==> src/rtl/tipi_rbus_pkg.sv <==
// Shared types and constants for the TIPI register serial bus master.
package tipi_rbus_pkg;

    // Master sequencing states
    typedef enum logic [3:0] {
        ST_IDLE,
        ST_SETUP,
        ST_LOAD_HI,
        ST_LOAD_LO,
        ST_SHIFT_HI,
        ST_SHIFT_LO,
        ST_LATCH_HI,
        ST_LATCH_LO,
        ST_DONE
    } state_e;

    // {rt,cd} register selectors as seen by the CPLD
    localparam logic [1:0] SEL_RC = 2'b00;
    localparam logic [1:0] SEL_RD = 2'b01;
    localparam logic [1:0] SEL_TC = 2'b10;
    localparam logic [1:0] SEL_TD = 2'b11;

    // System clocks per r_clk half phase
    localparam int HALF_PERIOD_DEF = 4;

endpackage

==> src/rtl/tipi_rbus_phase.sv <==
// Half-period timer: counts HALF_PERIOD system clocks from every restart and
// flags the last cycle of the half period with a one-cycle phase_end tick.
module tipi_rbus_phase
    import tipi_rbus_pkg::*;
#(
    parameter int HALF_PERIOD = HALF_PERIOD_DEF
) (
    input  logic i_clk,
    input  logic i_reset_n,
    input  logic i_restart,
    output logic o_phase_end
);

    localparam logic [7:0] RELOAD = 8'(HALF_PERIOD - 1);

    logic [7:0] r_cnt;
    logic [7:0] w_cnt;

    // A restart counts its own cycle as the first of the half period
    assign w_cnt       = i_restart ? RELOAD : r_cnt;
    assign o_phase_end = (w_cnt == 8'd0);

    // Count down through the half period and rest at zero once it has elapsed
    always_ff @(posedge i_clk or negedge i_reset_n) begin
        if (!i_reset_n) begin
            r_cnt <= 8'd0;
        end else if (o_phase_end) begin
            r_cnt <= 8'd0;
        end else begin
            r_cnt <= w_cnt - 8'd1;
        end
    end

endmodule

==> src/rtl/tipi_rbus_master.sv <==
// TIPI register serial bus master. Turns byte-wide register commands into the
// r_clk / r_le / r_rt / r_cd / r_dout sequences the CPLD shift registers use,
// and captures the serial r_din stream for reads.
// Optional feature macro: TIPI_RBUS_POLL_EN (repeat read frames while the
// received byte equals cmd_data, responding only on the first difference).
module tipi_rbus_master
    import tipi_rbus_pkg::*;
#(
    parameter int HALF_PERIOD = HALF_PERIOD_DEF
) (
    input  logic       clk,
    input  logic       reset_n,
    input  logic       cmd_valid,
    output logic       cmd_ready,
    input  logic       cmd_write,
    input  logic       cmd_cd,
    input  logic [0:7] cmd_data,
    input  logic       cmd_poll,
    output logic       rsp_valid,
    output logic [0:7] rsp_data,
    output logic       r_clk,
    output logic       r_le,
    output logic       r_rt,
    output logic       r_cd,
    output logic       r_dout,
    input  logic       r_din
);

    state_e     r_state;
    state_e     r_prev_state;
    logic       w_restart;
    logic       w_phase_end;
    logic       r_din_s1;
    logic       r_din_s2;
    logic [0:7] r_data;
    logic [0:7] r_shift;
    logic [0:7] w_byte;
    logic       r_write;
    logic [2:0] r_bit;
    logic       w_poll_rep;
    logic [1:0] w_sel;
    logic       r_ready;
    logic       r_rsp_vld;
    logic [0:7] r_rsp_byte;
    logic       r_sclk;
    logic       r_strobe;
    logic       r_rt_q;
    logic       r_cd_q;
    logic       r_dout_q;

    assign cmd_ready = r_ready;
    assign rsp_valid = r_rsp_vld;
    assign rsp_data  = r_rsp_byte;
    assign r_clk     = r_sclk;
    assign r_le      = r_strobe;
    assign r_rt      = r_rt_q;
    assign r_cd      = r_cd_q;
    assign r_dout    = r_dout_q;

    // Register selector driven onto {rt,cd}: reads come from the TI side
    assign w_sel = cmd_write ? (cmd_cd ? SEL_RD : SEL_RC)
                             : (cmd_cd ? SEL_TD : SEL_TC);

    // Byte as it stands once the current synchronised r_din bit is shifted in
    assign w_byte = {r_shift[1:7], r_din_s2};

    // Every state change restarts the half-period timer
    assign w_restart = (r_state != r_prev_state);

    tipi_rbus_phase #(
        .HALF_PERIOD(HALF_PERIOD)
    ) u_phase (
        .i_clk      (clk),
        .i_reset_n  (reset_n),
        .i_restart  (w_restart),
        .o_phase_end(w_phase_end)
    );

`ifdef TIPI_RBUS_POLL_EN
    logic r_poll;

    // Remember whether the accepted command is a polling read
    always_ff @(posedge clk or negedge reset_n) begin
        if (!reset_n) begin
            r_poll <= 1'b0;
        end else if (cmd_valid && r_ready) begin
            r_poll <= cmd_poll & ~cmd_write;
        end
    end

    assign w_poll_rep = r_poll && (w_byte == r_data);
`else
    logic w_unused_poll;
    assign w_unused_poll = cmd_poll;
    assign w_poll_rep    = 1'b0;
`endif

    // Two-flop synchroniser for the asynchronous serial read data
    always_ff @(posedge clk or negedge reset_n) begin
        if (!reset_n) begin
            r_din_s1 <= 1'b0;
            r_din_s2 <= 1'b0;
        end else begin
            r_din_s1 <= r_din;
            r_din_s2 <= r_din_s1;
        end
    end

    // Previous state, used to detect state changes for the phase timer
    always_ff @(posedge clk or negedge reset_n) begin
        if (!reset_n) begin
            r_prev_state <= ST_IDLE;
        end else begin
            r_prev_state <= r_state;
        end
    end

    // Bus sequencer; all bus and handshake outputs are registered here
    always_ff @(posedge clk or negedge reset_n) begin
        if (!reset_n) begin
            r_state    <= ST_IDLE;
            r_ready    <= 1'b1;
            r_rsp_vld  <= 1'b0;
            r_rsp_byte <= '0;
            r_sclk     <= 1'b0;
            r_strobe   <= 1'b0;
            r_rt_q     <= 1'b0;
            r_cd_q     <= 1'b0;
            r_dout_q   <= 1'b0;
            r_write    <= 1'b0;
            r_data     <= '0;
            r_shift    <= '0;
            r_bit      <= 3'd0;
        end else begin
            r_rsp_vld <= 1'b0;
            case (r_state)
                ST_IDLE, ST_DONE: begin
                    if (cmd_valid) begin
                        r_state  <= ST_SETUP;
                        r_ready  <= 1'b0;
                        r_write  <= cmd_write;
                        r_data   <= cmd_data;
                        r_bit    <= 3'd0;
                        {r_rt_q, r_cd_q} <= w_sel;
                        r_dout_q <= cmd_write & cmd_data[0];
                    end else begin
                        r_state <= ST_IDLE;
                    end
                end
                ST_SETUP: begin
                    if (w_phase_end) begin
                        if (r_write) begin
                            r_state <= ST_SHIFT_HI;
                            r_sclk  <= 1'b1;
                        end else begin
                            r_state  <= ST_LOAD_HI;
                            r_strobe <= 1'b1;
                        end
                    end
                end
                ST_LOAD_HI: begin
                    if (w_phase_end) begin
                        r_state  <= ST_LOAD_LO;
                        r_strobe <= 1'b0;
                    end
                end
                ST_LOAD_LO: begin
                    if (w_phase_end) begin
                        r_state <= ST_SHIFT_HI;
                        r_sclk  <= 1'b1;
                    end
                end
                ST_SHIFT_HI: begin
                    if (w_phase_end) begin
                        r_state <= ST_SHIFT_LO;
                        r_sclk  <= 1'b0;
                        // Next write bit goes out as r_clk falls
                        if (r_write && (r_bit != 3'd7)) begin
                            r_dout_q <= r_data[r_bit + 3'd1];
                        end
                    end
                end
                ST_SHIFT_LO: begin
                    if (w_phase_end) begin
                        if (!r_write) begin
                            r_shift <= w_byte;
                        end
                        if (r_bit != 3'd7) begin
                            r_bit   <= r_bit + 3'd1;
                            r_state <= ST_SHIFT_HI;
                            r_sclk  <= 1'b1;
                        end else begin
                            r_bit <= 3'd0;
                            if (r_write) begin
                                r_state  <= ST_LATCH_HI;
                                r_strobe <= 1'b1;
                            end else if (w_poll_rep) begin
                                // Byte still matches: run another full read frame
                                r_state <= ST_SETUP;
                            end else begin
                                r_state    <= ST_DONE;
                                r_rsp_vld  <= 1'b1;
                                r_ready    <= 1'b1;
                                r_rsp_byte <= w_byte;
                                r_rt_q     <= 1'b0;
                                r_cd_q     <= 1'b0;
                                r_dout_q   <= 1'b0;
                            end
                        end
                    end
                end
                ST_LATCH_HI: begin
                    if (w_phase_end) begin
                        r_state  <= ST_LATCH_LO;
                        r_strobe <= 1'b0;
                    end
                end
                ST_LATCH_LO: begin
                    if (w_phase_end) begin
                        r_state   <= ST_DONE;
                        r_rsp_vld <= 1'b1;
                        r_ready   <= 1'b1;
                        r_rt_q    <= 1'b0;
                        r_cd_q    <= 1'b0;
                        r_dout_q  <= 1'b0;
                    end
                end
                default: begin
                    r_state <= ST_IDLE;
                end
            endcase
        end
    end

endmodule

==> config.mk <==
export PLATFORM = ihp-sg13g2
export DESIGN_NAME = tipi_rbus_master
export DESIGN_NICKNAME = d
export VERILOG_FILES = /design/src/rtl/tipi_rbus_pkg.sv /design/src/rtl/tipi_rbus_phase.sv /design/src/rtl/tipi_rbus_master.sv
export SDC_FILE = /design/constraint.sdc
export NUM_CORES = 1
export LEC_CHECK = 0
export ABC_AREA = 1
export BUFFER_PORTS_ARGS = -buffer_cell sg13g2_buf_2
export CORE_MARGIN = 22
export CORE_UTILIZATION = 54
export CTS_BUF_LIST = sg13g2_buf_2 sg13g2_buf_4 sg13g2_buf_8
export CTS_CLUSTER_DIAMETER = 60
export DETAILED_ROUTE_END_ITERATION = 8
export PLACE_DENSITY = 0.89
export SLEW_MARGIN = 20
export SYNTH_ARGS = -nofsm -noshare
export SYNTH_HDL_FRONTEND = slang
export SYNTH_SLANG_ARGS = --single-unit
==> constraint.sdc <==
create_clock -name clk -period 2.24 [get_ports clk]
set_clock_uncertainty 0.15 [all_clocks]
set_input_delay 0.112 -clock clk [delete_from_list [all_inputs] [get_ports clk]]
set_output_delay 0.112 -clock clk [all_outputs]
set_load 0.05 [all_outputs]
# After elaboration in Yosys (flattened, before gate mapping)
# Cells that the tools add are included.
word_totals:
  wordCells: 125
  in_bits: 15
  register_bits: 52
  out_inout_bits: 15
op_classes:
  mux: 56
  magnitude_cmp: 1
  eq_ne: 26
  n_reduce_logical: 19
  bitwise: 4
  addsub: 2
op_table:
  columns: ["cell", "count"]
  rows:
  - ["4-bit 2-to-1 mux", 9]
  - ["4-bit one-hot mux with 8 select lines", 1]
  - ["1-bit 2-to-1 mux", 30]
  - ["7-bit AND reduction", 3]
  - ["4-bit by 3-bit equality test with 1-bit output (second input constant)", 4]
  - ["8-bit 2-to-1 mux", 2]
  - ["2-bit by 1-bit != test with 1-bit output (second input constant)", 8]
  - ["2-bit != test (second input constant)", 8]
  - ["3-bit 2-to-1 mux", 4]
  - ["1-bit one-hot mux with 3 select lines", 4]
  - ["4-bit by 2-bit equality test with 1-bit output (second input constant)", 2]
  - ["8-bit logical NOT", 1]
  - ["1-bit one-hot mux with 4 select lines", 2]
  - ["8-bit AND reduction", 1]
  - ["4-bit nonzero test", 2]
  - ["8-bit by 1-bit subtractor with 8-bit output (second input constant)", 1]
  - ["3-bit one-hot mux with 2 select lines", 1]
  - ["3-bit AND reduction", 2]
  - ["6-bit AND reduction", 1]
  - ["3-bit nonzero test", 2]
  - ["4-bit by 1-bit equality test with 1-bit output (second input constant)", 1]
  - ["4-bit equality test (second input constant)", 1]
  - ["4-bit >= comparator (second input constant)", 1]
  - ["4-bit logical NOT", 1]
  - ["14 further kinds", 16]

# Longest topological paths before layout
# Gate-level depths: netlist (run 1).
depth:
  depth_word: 8
  ltp_mapped: 14
  depth_no_buf: 13

# By module
# Synthesis (run 1) repeated with hierarchy kept, for this count alone.
unflattened:
  cells_unflattened: 271
  hier_area_um2: 4432.5
by_module_without_submodules:
  columns: ["module", "seq_area_each_um2", "n_inst", "cells_each", "area_each_um2"]
  rows:
  - ["tipi_rbus_master", 2155.5, 1, 226, 3717.6]
  - ["tipi_rbus_phase", 391.9, 1, 45, 714.9]

# Worst setup path before layout (run 1)
# Ideal clock, no wire load.
synth_path:
  path_kind: "reg-to-reg"
  from: "register r_state[1]"
  to: "register r_shift[1] (netlist bit)"
  path_stages_with_launch: 13
  setup_time_ns: 0.127
  arrival_ns: 1.364
  setup_slack_ns: 0.599
  cell_sequence: "dfrbpq_1 -> buf_8 -> xnor2_1 -> nand2_2 -> nor2_2 -> nand3_1 -> nor3_2 -> nand3_1 -> buf_4 -> inv_8 -> nand3_1 -> buf_4 -> o21ai_1"
synth_between:
  elab_chain_cells: 4
synth_rtl:
  columns: ["element", "line_no", "text"]
  rows:
  - ["from (decl)", "tipi_rbus_master.sv:29", "state_e r_state;"]
  - ["from (signal assigned)", "tipi_rbus_master.sv:121", "r_state <= ST_IDLE;"]
  - ["from (signal assigned)", "tipi_rbus_master.sv:139", "r_state <= ST_SETUP;"]
  - ["from (signal assigned)", "tipi_rbus_master.sv:147", "r_state <= ST_IDLE;"]
  - ["4-bit != test", "tipi_rbus_master.sv:68", "assign w_restart = (r_state != r_prev_state);"]
  - ["8-bit 2-to-1 mux", "tipi_rbus_phase.sv:20", "assign w_cnt = i_restart ? RELOAD : r_cnt;"]
  - ["8-bit logical NOT", "tipi_rbus_phase.sv:21", "assign o_phase_end = (w_cnt == 8'd0);"]
  - ["3-bit AND reduction (no line) *", null, null]
  - ["to (signal assigned)", "tipi_rbus_master.sv:186", "r_shift <= w_byte;"]
  - ["to (decl)", "tipi_rbus_master.sv:36", "logic [0:7] r_shift;"]
# Mark *: on every way between the ends. The rest lies on a longest branch, timed or not.
# A chain may end at the register's enable or synchronous reset.

# Worst setup path after layout (run 1)
layout_path:
  from: "register r_state[2]"
  to: "register r_shift[4] (netlist bit)"
# The elaborated chain is that of the path after synthesis.

==> flow_summary.yaml, run 1 <==
placement:
  place_congestion: 0.502
  place_ws_ps: 219
  place.port_buffers: 28
  hpwl_mm: 5.39
critical_path:
  rrSetupSlack_ps: 180
  reg2reg_from: "r_state[2]$_DFFE_PN0P_"
  crit_chain: "xnor2_1 > nand2_1 > nor2_2 > nand3_1 > nor3_2 > nand3_1 > buf_1 > inv_8 > nand3_1 > buf_1 > o21ai_1"
  timing.critical_path.mode_cell: "nand3_1"
  r2r_cells: 11
  reg2reg_to: "r_shift[4]$_DFFE_PN0P_"
  cp_data_required_time_ps: 2180
  cpMaxStageDelayCell: "dfrbpq_1"
  path_class: "reg -> reg"
  start_kind: "flip-flop"
  path_max_fanout: 7
  max_stage_delay_ps: 260
  end_kind: "flip-flop"
  crit_end: "r_shift[4]$_DFFE_PN0P_"
  critPathArrivalTime_ps: 2000
  setup.worst_path.start: "r_state[2]$_DFFE_PN0P_"
floorplan:
  die_y_microns: 133
  pin_count: 30
  row_count: 23
  die_area_sq_um: 17800
  start_util_pct: 55.7
  taps: 0
  core-area_sq_um: 7760
  fp.dieW_microns: 133
timing:
  rsz0062_at_grt: "false"
  setup_slack_ps: 179
  setup_violations: 0
  final-hold-violation-count: 0
  drv_fanout: 0
  finalCritPeriodShare_pct: 92.0
  fin_crit_ps: 2060
  slew-limit-headroom_pct: 86.6
  drv_slew: 0
  fmax_ghz: 0.485
  worst_slew_pin_slew_ps: 335
  fin_tns_setup_ps: 0
drt:
  routed-wl-metal3_mm: 2.75
  routed_wl_mm: 7.29
  wl_metal2_mm: 4.19
  drt_iter0_drc: 133
  wl_per_cell_microns: 22.9
  route.detailed.drc: 0
  metal4_length_microns: 347
  vias_per_cell: 5.96
  postRouteAntennaNets: 0
  num_vias: 1894
  first_pass_iters: 4
yosys:
  synth_cell_types: 23
  synthCells: 256
  synth_area_sq_um: 4320
  synth_flop_cell: "dfrbpq_1"
  synth_nets: 271
  synth-seq-cells: 52
  ys_seq_area_share_pct: 58.9
  synth_area_leaders: "dfrbpq_1 (59%), nand2_1 (7.4%), o21ai_1 (5.9%)"
  synth_warnings: 1
  avgSynthCellArea_sq_um: 16.9
  synth_top_area_cell: "dfrbpq_1"
  synth.top_cell.area_share_pct: 58.9
global_route:
  antenna_found_initial: 0
  grt_pass1_vias: 1868
  grt.total_usage_pct: 5.91
  grt_pass1_wl_mm: 11.7
  grt_overflow: 0
  grt_max_degree: 9
clock_network:
  clockBufferDepth: 2
  postCtsSetupBuffers: 0
  clk_pin_slew_worst_paths_ps: 50
  cts-root-buf: "buf_4"
  cts.repair.resized: 0
  cts_hold_repair.buffers: 12
  htree_levels: 3
  cts_made_buffers: 9
  clk_latency_ps: 230
  cts.sinks: 52
  cts_tree: "built"
layout:
  num_antenna_cells: 0
  area_growth_pct: 14.8
  n_fill_cell: 376
  drive_gt1_share_pct: 13.8
  finalNetCount: 331
outcome:
  status: "completed"
pwr:
  ir_drop_uv: 2440
  leakage_nw: 205
  p_per_area_nw_per_um2: 326
worst_hold_path:
  hp-class: "reg -> reg"
job:
  cap_violations: 0
## how the worst min path moves through the flow
stage	start	endpoint	slack [ps]	depth (start not counted)
finish	r_din_s1$_DFF_PN0_	r_din_s2$_DFF_PN0_	50	0
global route	r_din_s1$_DFF_PN0_	r_din_s2$_DFF_PN0_	50	0
CTS	r_din_s1$_DFF_PN0_	r_din_s2$_DFF_PN0_	50	0
detailed placement	r_din_s1$_DFF_PN0_	r_din_s2$_DFF_PN0_	30	0
global placement	r_din_s1$_DFF_PN0_	r_din_s2$_DFF_PN0_	30	0
floorplan	r_din	r_din_s1$_DFF_PN0_	-6	0
## per-layer routing
layer / vias to the layer above / global-route usage [%] / part of all wire [%]
Metal1: 999 / - / -
Metal2: 824 / 16.8 / 58
Metal3: 69 / 7.99 / 38
Metal4: 2 / 0 / 4.8
Metal5: - / 0 / 0
## cells in the mapped netlist (2+ instances only)
cell type and instances:
nand4_1 4, nand3_1 19, a21oi_1 10, nor3_1 9, inv_1 34, nand2b_1 5, buf_4 2, nand2_1 44
dfrbpq_1 52, mux2_1 9, a22oi_1 2, nand2_2 2, xnor2_1 5, nor2b_1 2, nor2_1 22, o21ai_1 28
## flip-flops by register name, indices dropped and copies added, names as in the netlist, 3 cells and up
name	flops
r_data	8
rsp_data	8
u_phase.r_cnt	8
r_shift	7
r_state	4
r_prev_state	4
r_bit	3
## logic make-up after synthesis
family,after synthesis,share of synthesized area [%]
compound gates,40,8.48
mux,9,3.78
flops,52,58.9
simple gates,110,20.9
xor+xnor,5,1.68
buf+inv,40,6.29
## area by class of cell
cell class / count / area, sq um / area share [%]
clock buffer: 9 / 131 / 2.63
timing repair buffer: 54 / 555 / 11.2
inverter: 35 / 203 / 4.10
clock inverter: 4 / 21.8 / 0.439
multi-input combinational: 164 / 1500 / 30.3
sequential: 52 / 2550 / 51.3
## placed cells by master (no fill, tap or decap), types with 10 or more instances in the layout
master	n
nand3_1	19
nand2_1	44
buf_2	30
dfrbpq_1	52
a21oi_1	10
dlygate4sd3_1	12
o21ai_1	28
nor2_1	22
inv_1	38
buf_1	12
## stage by stage
stage	util (%)	std cells	cell area, sq um	hold slack [ps]	total power [mW]
after global placement	59.4	293	4610	34.6	1.27
final	63.9	318	4960	45.5	1.62
after floorplan	-	256	4320	-5.77	1.25
after detailed placement	59.4	293	4610	34.2	1.27
after global routing	63.9	318	4960	50.9	1.66
after CTS	63.9	318	4960	45.4	1.63
## critical path: cells and delay by family, from the launching register on
| kind | cells | cell delay, ps |
|---|---|---|
| and+or+nand+nor | 6 | 830 |
| buffers and inverters | 3 | 410 |
| DFF | 1 | 260 |
| xor gates and xnor gates | 1 | 130 |
| AOI/OAI and AO/OA | 1 | 130 |
## power by group
part / total (mW) / switching [mW] / internal, mW
Clock: 0.351 / 0.197 / 0.153
Sequential: 1.23 / 0.000164 / 1.23
Combinational: 0.0363 / 0.0168 / 0.0195
Power figures use the tool's default switching activity.
==> inputs of run 2 (changes only) <==
Settings changed: RECOVER_POWER set to 100.
==> run 2 against run 1 <==
Against the previous run:
- sequential share of layout area rose by 0.34 points
- clock power is essentially flat
- critical endpoint unchanged
- design area shrank 0.66%
- non-clock buffer count did not move
- die area unchanged
- largest cell class unchanged
- clock-buffer cell count is the same
- routed wire length fell by 0.25%
- global-route usage unchanged
- critical path depth did not move
- worst hold slack hardly changed
- via count up 1.4%
- first-iteration DRC count down 22%
==> flow_summary.yaml, run 2 (synthesized netlist as in run 1, its figures left out) <==
critical_path:
  critPathArrivalTime_ps: 1990
  path_max_fanout: 7
  cp_data_required_time_ps: 2190
  start_kind: "flip-flop"
  end_kind: "flip-flop"
  reg2reg_from: "r_state[2]$_DFFE_PN0P_"
  path_class: "reg -> reg"
  r2r_cells: 11
  reg2reg_to: "r_shift[4]$_DFFE_PN0P_"
  rrSetupSlack_ps: 190
pwr:
  ir_drop_uv: 2440
  power_mw: 1.62
  leakage_nw: 206
  p_per_area_nw_per_um2: 328
layout:
  num_antenna_cells: 0
  finalNetCount: 331
  drive_gt1_share_pct: 8.18
  n_fill_cell: 381
  layout_commonest_cell: "dfrbpq_1"
  layout_common_cells: "dfrbpq_1 (52), nand2_1 (44), inv_1 (38), buf_1 (30), o21ai_1 (28)"
  area_growth_pct: 14.0
  final_cells: 318
timing:
  drv_slew: 0
  finalCritPeriodShare_pct: 91.3
  whs_ps: 45.8
  final-hold-violation-count: 0
  fin_crit_ps: 2050
  rsz0062_at_grt: "false"
  fin_tns_setup_ps: 0
  drv_fanout: 0
  slew-limit-headroom_pct: 86.6
  fmax_ghz: 0.489
  setup_violations: 0
  worst_slew_pin_slew_ps: 337
worst_hold_path:
  min_from: "r_din_s1$_DFF_PN0_"
  whs_path_depth: 0
  hp-class: "reg -> reg"
  hold_end: "r_din_s2$_DFF_PN0_"
placement:
  place_congestion: 0.502
  dp.cells: 293
  hpwl_mm: 5.39
  place.port_buffers: 28
floorplan:
  taps: 0
  core-area_sq_um: 7760
  fp.dieW_microns: 133
  start_util_pct: 55.7
  pin_count: 30
  die_y_microns: 133
  row_count: 23
  die_area_sq_um: 17800
drt:
  route.detailed.drc: 0
  num_vias: 1920
  drt_iter0_drc: 104
  vias_per_cell: 6.04
  first_pass_iters: 4
  wl_per_cell_microns: 22.9
  routed_wl_mm: 7.27
  postRouteAntennaNets: 0
clock_network:
  cts-root-buf: "buf_4"
  cts.sinks: 52
  cts_tree: "built"
  clk_pin_slew_worst_paths_ps: 50
  htree_levels: 3
  clockBufferDepth: 2
  cts_made_buffers: 9
  clk_latency_ps: 230
global_route:
  grt_pass1_vias: 1868
  grt_pass1_wl_mm: 11.7
  antenna_found_initial: 0
  grt_max_degree: 9
  grt.total_usage_pct: 5.91
  grt_overflow: 0
outcome:
  status: "completed"
job:
  cap_violations: 0
==> run 2: worst max path at each step <==
stage	start	end	slack (ps)	depth (start not counted)
6_report	r_state[2]$_DFFE_PN0P_	r_shift[4]$_DFFE_PN0P_	190	11
5_1_grt	r_state[2]$_DFFE_PN0P_	r_shift[4]$_DFFE_PN0P_	20	11
4_1_cts	r_state[2]$_DFFE_PN0P_	r_shift[4]$_DFFE_PN0P_	190	11
3_5_place_dp	r_state[2]$_DFFE_PN0P_	r_shift[4]$_DFFE_PN0P_	220	11
3_3_place_gp	r_state[2]$_DFFE_PN0P_	r_shift[4]$_DFFE_PN0P_	360	11
2_1_floorplan	r_state[1]$_DFFE_PN0P_	r_shift[1]$_DFFE_PN0P_	600	12
==> run 2: routing by layer <==
| metal | global-route usage (%) | wire length (microns) |
|---|---|---|
| Metal2 | 16.8 | 4130 |
| Metal3 | 7.99 | 2760 |
| Metal4 | 0 | 367 |
| Metal5 | 0 | 11 |
==> run 2: critical path: stages (launching register included) <==
cell and delay [ps]:
dfrbpq_1 260, xnor2_1 130, nand2_1 100, nor2_2 150, nand3_1 180, nor3_2 150, nand3_1 90, buf_1 190
inv_8 40, nand3_1 160, buf_1 180, o21ai_1 120
==> run 2: power by group <==
part,switching (mW),internal (mW)
registers,0.000164,1.23
clock network,0.195,0.153
logic,0.0168,0.0189
==> run 2: cell type report <==
class                   instances  area, sq um  share of cell area, %
clock buffers                   9          131                   2.65
clock inverters                 4         21.8                  0.442
inverters                      35          203                   4.12
multi-input cells             164         1500                   30.5
flip-flops and latches         52         2550                   51.7
repair buffers                 54          523                   10.6
==> run 2: repair_timing <==
action	CTS	global route
hold buffers	12	0
setup buffers	0	0
endpoints found under the hold margin	14	0
resized for setup	0	0
==> run 2: through the flow <==
step / util, % / setup slack [ps] / cell area, sq um
after global routing: 63.5 / 23.4 / 4930
final: 63.5 / 194 / 4930
after CTS: 63.9 / 189 / 4960
after global placement: 59.4 / 358 / 4610
after floorplan: - / 599 / 4320
after detailed placement: 59.4 / 219 / 4610
==> inputs of run 3 (changes only) <==
Settings changed: CORE_UTILIZATION 54 to 30, PLACE_DENSITY 0.89 to 0.59.
==> run 3 against run 2 <==
Against the previous run:
- maximum frequency increased by 4.1%
- largest power group unchanged
- design area increased by 0.29%
- register-to-register slack improved by 80 ps
==> flow_summary.yaml, run 3 (synthesized netlist as in run 1, its figures left out) <==
layout:
  final_area_sq_um: 4940
  finalNetCount: 333
  layout_commonest_cell: "dfrbpq_1"
  num_antenna_cells: 0
  drive_gt1_share_pct: 8.13
  area_growth_pct: 14.4
  layout_common_cells: "dfrbpq_1 (52), nand2_1 (44), inv_1 (38), buf_1 (32), o21ai_1 (28)"
worst_hold_path:
  hp-class: "reg -> reg"
floorplan:
  fp.dieW_microns: 164
  pin_count: 30
  core-area_sq_um: 14000
  die_y_microns: 164
  taps: 0
  die_area_sq_um: 26900
  start_util_pct: 30.9
  row_count: 31
clock_network:
  clk_pin_slew_worst_paths_ps: 50
  cts.sinks: 52
  cts_made_buffers: 9
  clockBufferDepth: 2
  htree_levels: 3
  cts_tree: "built"
  clk_latency_ps: 240
  cts.repair.resized: 0
  cts-root-buf: "buf_4"
outcome:
  status: "completed"
critical_path:
  setup.worst_path.start: "r_state[2]$_DFFE_PN0P_"
  rrSetupSlack_ps: 270
  critPathArrivalTime_ps: 1920
  cp_data_required_time_ps: 2200
  reg2reg_to: "r_shift[6]$_DFFE_PN0P_"
  end_kind: "flip-flop"
  path_max_fanout: 7
  path_class: "reg -> reg"
  crit_end: "r_shift[6]$_DFFE_PN0P_"
  r2r_cells: 11
  start_kind: "flip-flop"
  reg2reg_from: "r_state[2]$_DFFE_PN0P_"
drt:
  num_vias: 1809
  routed_wl_mm: 6.87
  wl_metal2_mm: 3.76
  drt_iter0_drc: 71
  route.detailed.drc: 0
  wl_per_cell_microns: 21.5
  routed-wl-metal3_mm: 3.06
  first_pass_iters: 4
  postRouteAntennaNets: 0
  vias_per_cell: 5.65
  metal4_length_microns: 39
timing:
  rsz0062_at_grt: "false"
  drv_fanout: 0
  setup_slack_ps: 275
  setup_violations: 0
  fin_crit_ps: 1970
  slew-limit-headroom_pct: 85.1
  finalCritPeriodShare_pct: 87.7
  final-hold-violation-count: 0
  whs_ps: 47.6
  worst_slew_pin_slew_ps: 372
  drv_slew: 0
  fin_tns_setup_ps: 0
  fmax_ghz: 0.509
placement:
  place_ws_ps: 269
  dpl_cell_area_sq_um: 4620
  place_congestion: 0.487
  place.port_buffers: 28
  hpwl_mm: 5.23
job:
  cap_violations: 0
global_route:
  antenna_found_initial: 0
  grt_overflow: 0
  grt_max_degree: 9
  grt_pass1_vias: 1940
  grt_pass1_wl_mm: 11.3
  grt.total_usage_pct: 3.75
pwr:
  ir_drop_uv: 5410
  leakage_nw: 584
  p_per_area_nw_per_um2: 327
==> run 3: critical path: stages (launching register included) <==
cell and delay (ps):
dfrbpq_1 250, xnor2_1 120, nand2_1 100, nor2_2 140
nand3_1 170, nor3_2 150, nand3_1 90, buf_1 190
inv_8 40, nand3_1 170, buf_1 180, o21ai_1 100
==> run 3: how the worst min path moves through the flow <==
stage | to | slack, ps | cells past startpoint | from
finish | r_din_s2$_DFF_PN0_ | 50 | 0 | r_din_s1$_DFF_PN0_
CTS | r_din_s2$_DFF_PN0_ | 50 | 0 | r_din_s1$_DFF_PN0_
global placement | r_din_s2$_DFF_PN0_ | 30 | 0 | r_din_s1$_DFF_PN0_
detailed placement | r_din_s2$_DFF_PN0_ | 40 | 0 | r_din_s1$_DFF_PN0_
floorplan | r_din_s1$_DFF_PN0_ | -6 | 0 | r_din
global route | r_din_s2$_DFF_PN0_ | 60 | 0 | r_din_s1$_DFF_PN0_
==> run 3: report_power, final <==
| group | total (mW) | internal (mW) | switching, mW |
|---|---|---|---|
| logic | 0.0358 | 0.0194 | 0.0164 |
| registers | 1.23 | 1.23 | 0.000172 |
| clock network | 0.350 | 0.153 | 0.196 |
| total | 1.62 | 1.40 | 0.213 |
==> run 3: final cells by class <==
class	count	area (sq um)
Sequential cell	52	2550
Clock inverter	4	21.8
Fill cell	916	9060
Clock buffer	9	131
Multi-Input combinational cell	164	1500
Inverter	35	203
Timing Repair Buffer	56	537
==> run 3: repair_timing <==
action                     CTS  global route
setup endpoints to repair    0             0
hold endpoints to repair    16             0
hold buffers                12             0
setup buffers                0             0
==> run 3: per-stage QoR <==
| step | std cells | total power [mW] | utilization [%] |
|---|---|---|---|
| after floorplan | 256 | 1.25 | - |
| after global placement | 295 | 1.27 | 33.0 |
| after detailed placement | 295 | 1.27 | 33.0 |
| after CTS | 320 | 1.63 | 35.5 |
| after global routing | 320 | 1.66 | 35.3 |
| final | 320 | 1.62 | 35.3 |
==> run 3: routing by layer <==
| metal | global-route usage (%) | part of all wire (%) |
|---|---|---|
| Metal5 | 0 | 0 |
| Metal4 | 0 | 0.57 |
| Metal3 | 6.12 | 45 |
| Metal2 | 9.24 | 55 |
